$ cat config.mk
export PLATFORM = asap7
export DESIGN_NAME = dca_matrix_mreg2store
export DESIGN_NICKNAME = d
export VERILOG_FILES = /design/src/rtl/dca_matrix_mreg2store.sv
export SDC_FILE = /design/constraint.sdc
export NUM_CORES = 1
export LEC_CHECK = 0
export BUFFER_PORTS_ARGS = -buffer_cell BUFx4_ASAP7_75t_R
export CORE_ASPECT_RATIO = 1.5
export CORE_MARGIN = 1.5
export CORE_UTILIZATION = 30
export CORNER = BC
export CTS_BUF_LIST = BUFx8_ASAP7_75t_R
export DETAILED_ROUTE_END_ITERATION = 6
export GPL_ROUTABILITY_DRIVEN = 0
export GPL_TIMING_DRIVEN = 0
export PLACE_DENSITY_LB_ADDON = 0.12
export SETUP_SLACK_MARGIN = 2.0
export SLEW_MARGIN = 15
export SYNTH_ARGS = -nofsm -noshare
export SYNTH_HDL_FRONTEND = slang
export SYNTH_SLANG_ARGS = --single-unit
$ cat constraint.sdc
# times in ps, capacitances in fF
create_clock -name clk -period 310 [get_ports clk]
set_clock_uncertainty 10 [all_clocks]
set_input_delay 31 -clock clk [delete_from_list [all_inputs] [get_ports clk]]
set_output_delay 31 -clock clk [all_outputs]
set_load 1 [all_outputs]
$ cat src/rtl/dca_matrix_mreg2store.sv
// Drain stage of the DCA matrix register: streams mreg rows out as tensor-row beats and always
// shifts the mreg exactly MATRIX_NUM_ROW times so it is realigned for the next load.
module dca_matrix_mreg2store #(
    parameter int MATRIX_NUM_ROW   = 4,
    parameter int MATRIX_NUM_COL   = 4,
    parameter int BW_TENSOR_SCALAR = 32,
    localparam int BW_TENSOR_ROW   = MATRIX_NUM_COL * BW_TENSOR_SCALAR,
    localparam int BW_NUM_ROW      = $clog2(MATRIX_NUM_ROW + 1)
) (
    input  logic                     clk,
    input  logic                     rst,
    input  logic                     clear,
    input  logic                     enable,
    output logic                     busy,
    input  logic                     storereg_wrequest,
    input  logic [BW_NUM_ROW-1:0]    storereg_num_row,
    output logic                     storereg_wready,
    output logic                     storereg_done,
    output logic                     mreg_move_renable,
    input  logic [BW_TENSOR_ROW-1:0] mreg_move_rdata_list1d,
    output logic                     store_tensor_row_rvalid,
    output logic                     store_tensor_row_rlast,
    output logic [BW_TENSOR_ROW-1:0] store_tensor_row_rdata,
    input  logic                     store_tensor_row_rready
);

    localparam int BW_CNT = $clog2(MATRIX_NUM_ROW);

    localparam logic [1:0] IDLE  = 2'd0;
    localparam logic [1:0] SEND  = 2'd1;
    localparam logic [1:0] FLUSH = 2'd2;
    localparam logic [1:0] DONE  = 2'd3;

    localparam logic [BW_NUM_ROW-1:0] NUM_ROW_MAX = BW_NUM_ROW'(MATRIX_NUM_ROW);
    localparam logic [BW_CNT-1:0]     CNT_LAST    = BW_CNT'(MATRIX_NUM_ROW - 1);

    logic [1:0]            state;
    logic [BW_CNT-1:0]     cnt;
    logic [BW_NUM_ROW-1:0] num_row_reg;
    logic [BW_NUM_ROW-1:0] num_row_clamped;
    logic                  row_last;
    logic                  hs;

    // A zero or oversized request means "emit every row".
    assign num_row_clamped = (storereg_num_row == '0 || storereg_num_row > NUM_ROW_MAX)
                             ? NUM_ROW_MAX : storereg_num_row;

    assign row_last = (BW_NUM_ROW'(cnt) == num_row_reg - BW_NUM_ROW'(1));
    assign hs       = store_tensor_row_rvalid & store_tensor_row_rready;

    // NOTE: state and counters use non-blocking assignments so every flop samples pre-edge values.
    always_ff @(posedge clk) begin
        if (rst) begin
            state       <= IDLE;
            cnt         <= '0;
            num_row_reg <= NUM_ROW_MAX;
        end else if (clear) begin
            state       <= IDLE;
            cnt         <= '0;
            num_row_reg <= NUM_ROW_MAX;
        end else if (enable) begin
            case (state)
                IDLE: begin
                    if (storereg_wrequest) begin
                        num_row_reg <= num_row_clamped;
                        cnt         <= '0;
                        state       <= SEND;
                    end
                end
                SEND: begin
                    if (hs) begin
                        cnt <= cnt + BW_CNT'(1);
                        if (row_last)
                            state <= (cnt == CNT_LAST) ? DONE : FLUSH;
                    end
                end
                FLUSH: begin
                    // Shift out the rows that were not emitted so the mreg ends up realigned.
                    cnt <= cnt + BW_CNT'(1);
                    if (cnt == CNT_LAST)
                        state <= DONE;
                end
                DONE: begin
                    cnt   <= '0;
                    state <= IDLE;
                end
                default: state <= IDLE;
            endcase
        end
    end

    // NOTE: every output gets a default first so the combinational block cannot infer a latch.
    always_comb begin
        busy                    = 1'b0;
        storereg_wready         = 1'b0;
        storereg_done           = 1'b0;
        mreg_move_renable       = 1'b0;
        store_tensor_row_rvalid = 1'b0;
        store_tensor_row_rlast  = 1'b0;
        case (state)
            IDLE: storereg_wready = 1'b1;
            SEND: begin
                busy                    = 1'b1;
                store_tensor_row_rvalid = enable;
                store_tensor_row_rlast  = row_last;
                mreg_move_renable       = enable & store_tensor_row_rready;
            end
            FLUSH: begin
                busy              = 1'b1;
                mreg_move_renable = enable;
            end
            DONE: begin
                busy          = 1'b1;
                storereg_done = enable;
            end
            default: ;
        endcase
    end

    assign store_tensor_row_rdata = mreg_move_rdata_list1d;

endmodule
# Word level (Yosys, flattened, before mapping)
# Cells that the tools add are included.
[word_totals]
register_bits = 7
input_bits = 137
elab_cells = 41
out_inout_bits = 134
[classes]
n_reduce_logical = 8
eq_ne = 9
n_bitwise = 2
mux = 16
n_addsub = 2
n_lt_le_gt_ge = 1
[op_table]
columns = ["cell", "count"]
rows = [
  ["$pmux W2 S4", 2],
  ["$mux W2", 6],
  ["$ne A2 B2 Y1 const B", 4],
  ["$eq A2 B2 Y1 const B", 3],
  ["$mux W1", 6],
  ["$reduce_and A3 Y1", 2],
  ["$reduce_and A5 Y1", 1],
  ["$eq A2 B3 Y1", 1],
  ["$gt A3 B3 Y1 const B", 1],
  ["$logic_not A3 Y1", 1],
  ["$mux W3", 1],
  ["$reduce_or A3 Y1", 1],
  ["$sub A3 B1 Y3 const B", 1],
  ["$add A2 B1 Y2 const B", 1],
  ["$and A1 B1 Y1", 2],
  ["$eq A2 B1 Y1 const B", 1],
  ["$logic_not A2 Y1", 1],
  ["$pmux W1 S2", 1],
  ["$reduce_or A2 Y1", 1],
  ["$logic_or A1 B1 Y1", 1],
]

# Logic depth before layout (Yosys ltp)
# Gate-level depths: netlist of the first run.
[logic_depth]
ltp_word = 5
depth_mapped = 6

# Worst setup path after synthesis of the first run
# Ideal clock, no wire load.
[synth_path]
path_kind = "flip-flop to output port"
start = "reg cnt[0]"
end = "out store_tensor_row_rlast"
arrival_time_ps = 132.9
stages_incl_launch_ff = 6
slack_ps = 136.1
path_buffers = 0
t_required_ps = 269.0
path_cell_list = "DFFHQNx1 -> INVx1 -> AND4x1 -> OR3x1 -> AO21x1 -> AND3x1"
[synth_via]
elab_chain_len = 2
[synth_lines]
columns = ["element", "line", "rtl"]
rows = [
  ["from (decl)", "38", "logic [BW_CNT-1:0] cnt;"],
  ["from (signal assigned)", "72", "cnt <= cnt + BW_CNT'(1);"],
  ["from (signal assigned)", "79", "cnt <= cnt + BW_CNT'(1);"],
  ["$eq A2 B3 Y1", "48", "assign row_last = (BW_NUM_ROW'(cnt) == num_row_reg - BW_NUM_ROW'(1));"],
  ["$mux W1", "100", "case (state)"],
  ["to (decl)", "22", "output logic store_tensor_row_rlast,"],
]
# Every way passes these cells.

# Worst setup path after layout of the first run
# Ends and elaborated chain as after synthesis.

==> impl_metrics.json, run 1 <==
{
  "postRouteAntennaNets": 0,
  "avgSynthCellArea_um2": 0.0864,
  "fin_crit_ps": 234,
  "cp-end-kind": "output port",
  "first_iter_violations": 2,
  "initial_core_util": 0.310,
  "cp_max_fo": 7,
  "crit_path_start_kind": "flip-flop",
  "slowest_delay_ps": 51,
  "clk_pin_slew_worst_paths_ps": 8,
  "die_area_um2": 111,
  "fin_nets": 478,
  "num_vias": 1994,
  "power.density_mw_per_mm2": 6200,
  "die_w_um": 9.12,
  "worst_path_max_delay_cell": "DFFHQNx1",
  "fin_tns_setup_ps": 0,
  "fill_cells": 319,
  "final_common_cell": "BUFx4",
  "cts_resized": 0,
  "port_buffers": 141,
  "critical_path_class": "reg2out",
  "syn_nets": 332,
  "gr-usage-all-layers": 0.0817,
  "multi_input_area_um2": 4.65,
  "crit_buf_inv": 2,
  "overflow": 0,
  "r2r-end": "state[1]",
  "syn_inst": 195,
  "hp-class": "in2reg",
  "vias_per_cell": 4.91,
  "core-area_um2": 54.4,
  "drive_gt1_frac": 0.847,
  "clk_path_buf_depth": 2,
  "period_share": 0.754,
  "wl_per_cell_um": 1.97,
  "worstHoldEndpoint": "num_row_reg[2]",
  "netlist_area_um2": 16.9,
  "hold_violations": 0,
  "leakage_uw": 0.0224,
  "final_cell_mix": "BUFx4, BUFx2, INVx1",
  "worstReg2RegStart": "cnt[0]",
  "wirelength_um": 801,
  "std_cell_rows": 33,
  "grt_pass1_wl_um": 1150,
  "drc": 0,
  "clk_latency_ps": 32,
  "ys.flop_type": "DFFHQNx1",
  "grt_pass1_vias": 2085,
  "syn_to_final_growth_pct": 100,
  "ir_drop_v": 0.00227,
  "hold_buffers": 0,
  "largest_register_ffs": 3,
  "seq_area_um2": 2.04,
  "worstMarginPinSlew_ps": 48.2,
  "die_h_um": 12.2,
  "yosysSeqAreaShare": 0.121,
  "htreeDepth": 1,
  "first_pass_iters": 2,
  "status": "completed",
  "required_ps": 269,
  "r2r_cells": 5,
  "synth.distinct_cells": 23,
  "grt_max_degree": 10,
  "slew-limit-headroom": 0.849,
  "cts_sinks": 7,
  "antenna_cells": 0,
  "setup_viol": 0,
  "fmax_ghz": 4.28,
  "final_util": 0.621,
  "cap_violations": 0,
  "ios": 271,
  "synth-seq-cells": 7,
  "dp_hpwl_um": 787,
  "cts_buffers": 3,
  "async_reset_ff_frac": 0,
  "hold_start": "storereg_num_row[0]",
  "r2r_setup_slack_ps": 143,
  "rsz0062_at_grt": "no",
  "cts-root-buf": "BUFx8",
  "drv_slew": 0,
  "critPathArrivalTime_ps": 193,
  "crit_path_cell_trace": "INVx1 > AND4x1 > OR3x1 > AO21x1 > AND3x1 > BUFx4",
  "critPathTopFamily": "simple AND/OR/NAND/NOR gates",
  "fin_hold_ws_ps": 19.7,
  "cts_tree": "done",
  "holdPathStages": 3,
  "cts_setup_buffers": 0,
  "yosysWarnings": 1
}
[Yosys cell counts, types with 2 or more instances]
cell type / n / area share
NOR2x1: 7 / 0.036
AO21x1: 5 / 0.026
AND2x2: 2 / 0.010
NAND2x1: 2 / 0.010
OR3x1: 3 / 0.016
AND4x1: 4 / 0.024
DFFHQNx1: 7 / 0.12
OA211x2: 3 / 0.021
AND3x1: 7 / 0.036
BUFx2: 129 / 0.56
OAI21x1: 3 / 0.021
OA21x2: 3 / 0.018
INVx1: 10 / 0.026
[layout make-up]
cell class / instances / share of cell area
repair buffers: 141 / 0.427
multi-input cells: 46 / 0.138
clock buffers: 3 / 0.0156
plain buffers: 131 / 0.287
clock inverters: 1 / 0.00130
flip-flops and latches: 7 / 0.0605
well taps: 66 / 0.0570
inverters: 11 / 0.0147
[routing by layer]
metal	global-route usage	wire length, um	vias up	part of all wire
M1	-	-	772	-
M2	0.115	207	800	0.26
M3	0.132	275	289	0.34
M4	0.0954	186	133	0.23
M5	0.0728	131	0	0.16
M6	0	0	0	0
M7	0	0	-	0
[power breakdown]
group	internal (uW)	switching (uW)	total (uW)
Clock	44.3	15.0	59.2
Sequential	35.0	0.367	35.4
Combinational	83.9	30.5	114
Total	163	45.8	209
[worst max path at each step]
stage	startpoint	end	depth (start not counted)
2_1_floorplan	cnt[0]	store_tensor_row_rlast	5
3_3_place_gp	cnt[0]	store_tensor_row_rlast	6
3_5_place_dp	cnt[0]	store_tensor_row_rlast	6
4_1_cts	cnt[0]	store_tensor_row_rlast	6
5_1_grt	cnt[0]	store_tensor_row_rlast	6
6_report	cnt[0]	store_tensor_row_rlast	6
[stage by stage]
stage / instance area (um2) / power (uW) / setup slack, ps / cells
2_1_floorplan: 16.9 / 85.1 / 136 / 195
3_3_place_gp: 33.2 / 151 / 110 / 402
3_5_place_dp: 33.2 / 152 / 109 / 402
4_1_cts: 33.7 / 211 / 74.5 / 406
5_1_grt: 33.7 / 216 / 70.4 / 406
6_report: 33.7 / 209 / 76.3 / 406
[kinds of logic (layout without fill, tap and decap cells)]
| family | after synthesis | after routing | synth area share |
|---|---|---|---|
| xor+xnor | 1 | 1 | 0.0104 |
| buf+inv | 142 | 287 | 0.603 |
| compound gates | 16 | 16 | 0.100 |
| simple gates | 29 | 29 | 0.165 |
| flops | 7 | 7 | 0.121 |
[tightest hold or removal path, cell delays in order]
cell and delay, ps:
BUFx4 15, OA211x2 19, OAI21x1 7
(Power assumes the default switching activity.)
==> run 2, diff against run 1 <==
- CORE_UTILIZATION: 30 -> 25
- clock period: 310 -> 190 ps (I/O delays scaled with it)
==> run 2 against run 1 <==
Compared with the run above: the run now ends with negative setup slack unresolved; combinational power is 64% higher; clock power grew 61%; critical path depth unchanged; power up 63%; global-route usage shrank 1.2 points; critical path type unchanged.
==> impl_metrics.json, run 2 (same netlist as run 1, synthesis figures left out) <==
{
  "grt_pass1_vias": 2082,
  "grt_max_degree": 10,
  "cts_buffers": 3,
  "status": "finished with violations",
  "route.m3.wl_um": 291,
  "cts_tree": "done",
  "cp_max_fo": 3,
  "wl_per_cell_um": 1.92,
  "initial_core_util": 0.261,
  "postRouteAntennaNets": 0,
  "period_share": 1.07,
  "grt_util_m4": 0.0993,
  "wirelength_um": 799,
  "fin_hold_ws_ps": 7.22,
  "hold_violations": 0,
  "seq_area_um2": 2.07,
  "vias_per_cell": 4.77,
  "required_ps": 161,
  "grt_pass1_wl_um": 1120,
  "wl_m4_um": 192,
  "gr-usage-all-layers": 0.0695,
  "clk_pin_slew_worst_paths_ps": 8,
  "dp_hpwl_um": 782,
  "worstMarginPinSlew_ps": 48.4,
  "ir_drop_v": 0.00385,
  "leakage_uw": 0.0236,
  "timing.final.ws_setup_ps": -13.8,
  "slew-limit-headroom": 0.849,
  "die_area_um2": 127,
  "ios": 271,
  "top_usage_layer": "M3",
  "first_pass_iters": 4,
  "clk_path_buf_depth": 2,
  "port_buffers": 141,
  "drv_slew": 0,
  "drt-m2-wl_um": 190,
  "power.density_mw_per_mm2": 9860,
  "fin_tns_setup_ps": -13.8,
  "fmax_ghz": 4.91,
  "largest_register_ffs": 3,
  "setup_viol": 1,
  "num_vias": 1991,
  "pre_cts_slack_ps": 2.59,
  "critPathArrivalTime_ps": 175,
  "final_cell_mix": "BUFx4, BUFx2, INVx1, AND3x1, NOR2x1",
  "cap_violations": 0,
  "grt_use_m2": 0.0882,
  "clk_latency_ps": 31,
  "cts_sinks": 7,
  "critical_path_class": "reg2out",
  "rsz0062_at_grt": "yes",
  "first_iter_violations": 18,
  "die_w_um": 9.70,
  "power_uw": 341,
  "slowest_delay_ps": 46,
  "crit_path_cell_trace": "BUFx6f > AND4x1 > OR3x1 > AO21x2 > AND3x1 > BUFx4f",
  "antenna_cells": 0,
  "violations": "negative setup slack",
  "drive_gt1_frac": 0.861,
  "crit_path_start_kind": "flip-flop",
  "overflow": 0,
  "r2r_setup_slack_ps": 11,
  "drc": 0,
  "std_cell_rows": 36,
  "cp-end-kind": "output port",
  "core-area_um2": 64.6,
  "htreeDepth": 1,
  "cts-root-buf": "BUFx8",
  "fin_crit_ps": 204,
  "die_h_um": 13.1,
  "grt_use_m3": 0.118,
  "worst_path_max_delay_cell": "DFFHQNx2",
  "final_common_cell": "BUFx4",
  "fin_nets": 483,
  "hp-class": "in2reg",
  "fill_cells": 365,
  "syn_to_final_growth_pct": 105,
  "multi_input_area_um2": 4.67
}
==> run 2: changes by cell type in the layout (fill, tap and decap cells not counted) <==
cell      before  now
AO21x1         5    4
BUFx3          0    3
BUFx6f         1    3
INVx3          0    1
INVx1         11   10
DFFHQNx2       0    2
AO21x2         0    1
BUFx4f         1    2
DFFHQNx1       7    5
BUFx4        141  140
==> run 2: cell type report <==
cell class,count,area share
repair buffers,146,0.433
plain buffers,131,0.280
multi-input cells,46,0.135
well taps,72,0.0608
flip-flops and latches,7,0.0599
clock buffers,3,0.0152
inverters,11,0.0152
clock inverters,1,0.00127
==> run 2: path summary, 6_finish.rpt <==
kind / to / from / cells past startpoint
setup / recovery: store_tensor_row_rlast / cnt[0] / 6
hold / removal: num_row_reg[2] / storereg_num_row[0] / 3
setup reg to reg: state[1] / state[0] / 7
hold reg to reg: num_row_reg[2] / num_row_reg[2] / 3
==> run 2: power breakdown <==
part           switching, uW  total (uW)  internal, uW
Sequential             0.557        57.7          57.2
Combinational           49.9         187           137
Clock                   23.3        95.5          72.2
==> run 2: repair_timing <==
item / CTS / global route
gates resized for setup: 5 / 1
setup buffers: 5 / 0
hold endpoints to repair: 0 / 0
endpoints found under the setup margin: 2 / 2
hold buffers: 0 / 0
pin swaps: 3 / 0
==> run 2: stage by stage <==
| stage | std cells | instance area, um2 | util |
|---|---|---|---|
| after floorplan | 195 | 16.9 | - |
| after global placement | 408 | 33.3 | 0.516 |
| after detailed placement | 408 | 33.3 | 0.516 |
| after CTS | 417 | 34.5 | 0.535 |
| after global routing | 417 | 34.6 | 0.535 |
| final | 417 | 34.6 | 0.535 |
==> run 2: critical path: cells and delay by family, from the launching register on <==
kind                   cells  cell delay, ps
buffers and inverters      2              29
AND/OR/NAND/NOR            3              52
AO/OA/AOI/OAI              1              16
flip-flops                 1              46
==> run 2: routing by layer <==
metal  vias up  part of all wire
M7           -                 0
M6           0                 0
M5           0              0.16
M4         139              0.24
M3         300              0.36
M2         770              0.24
M1         782                 -
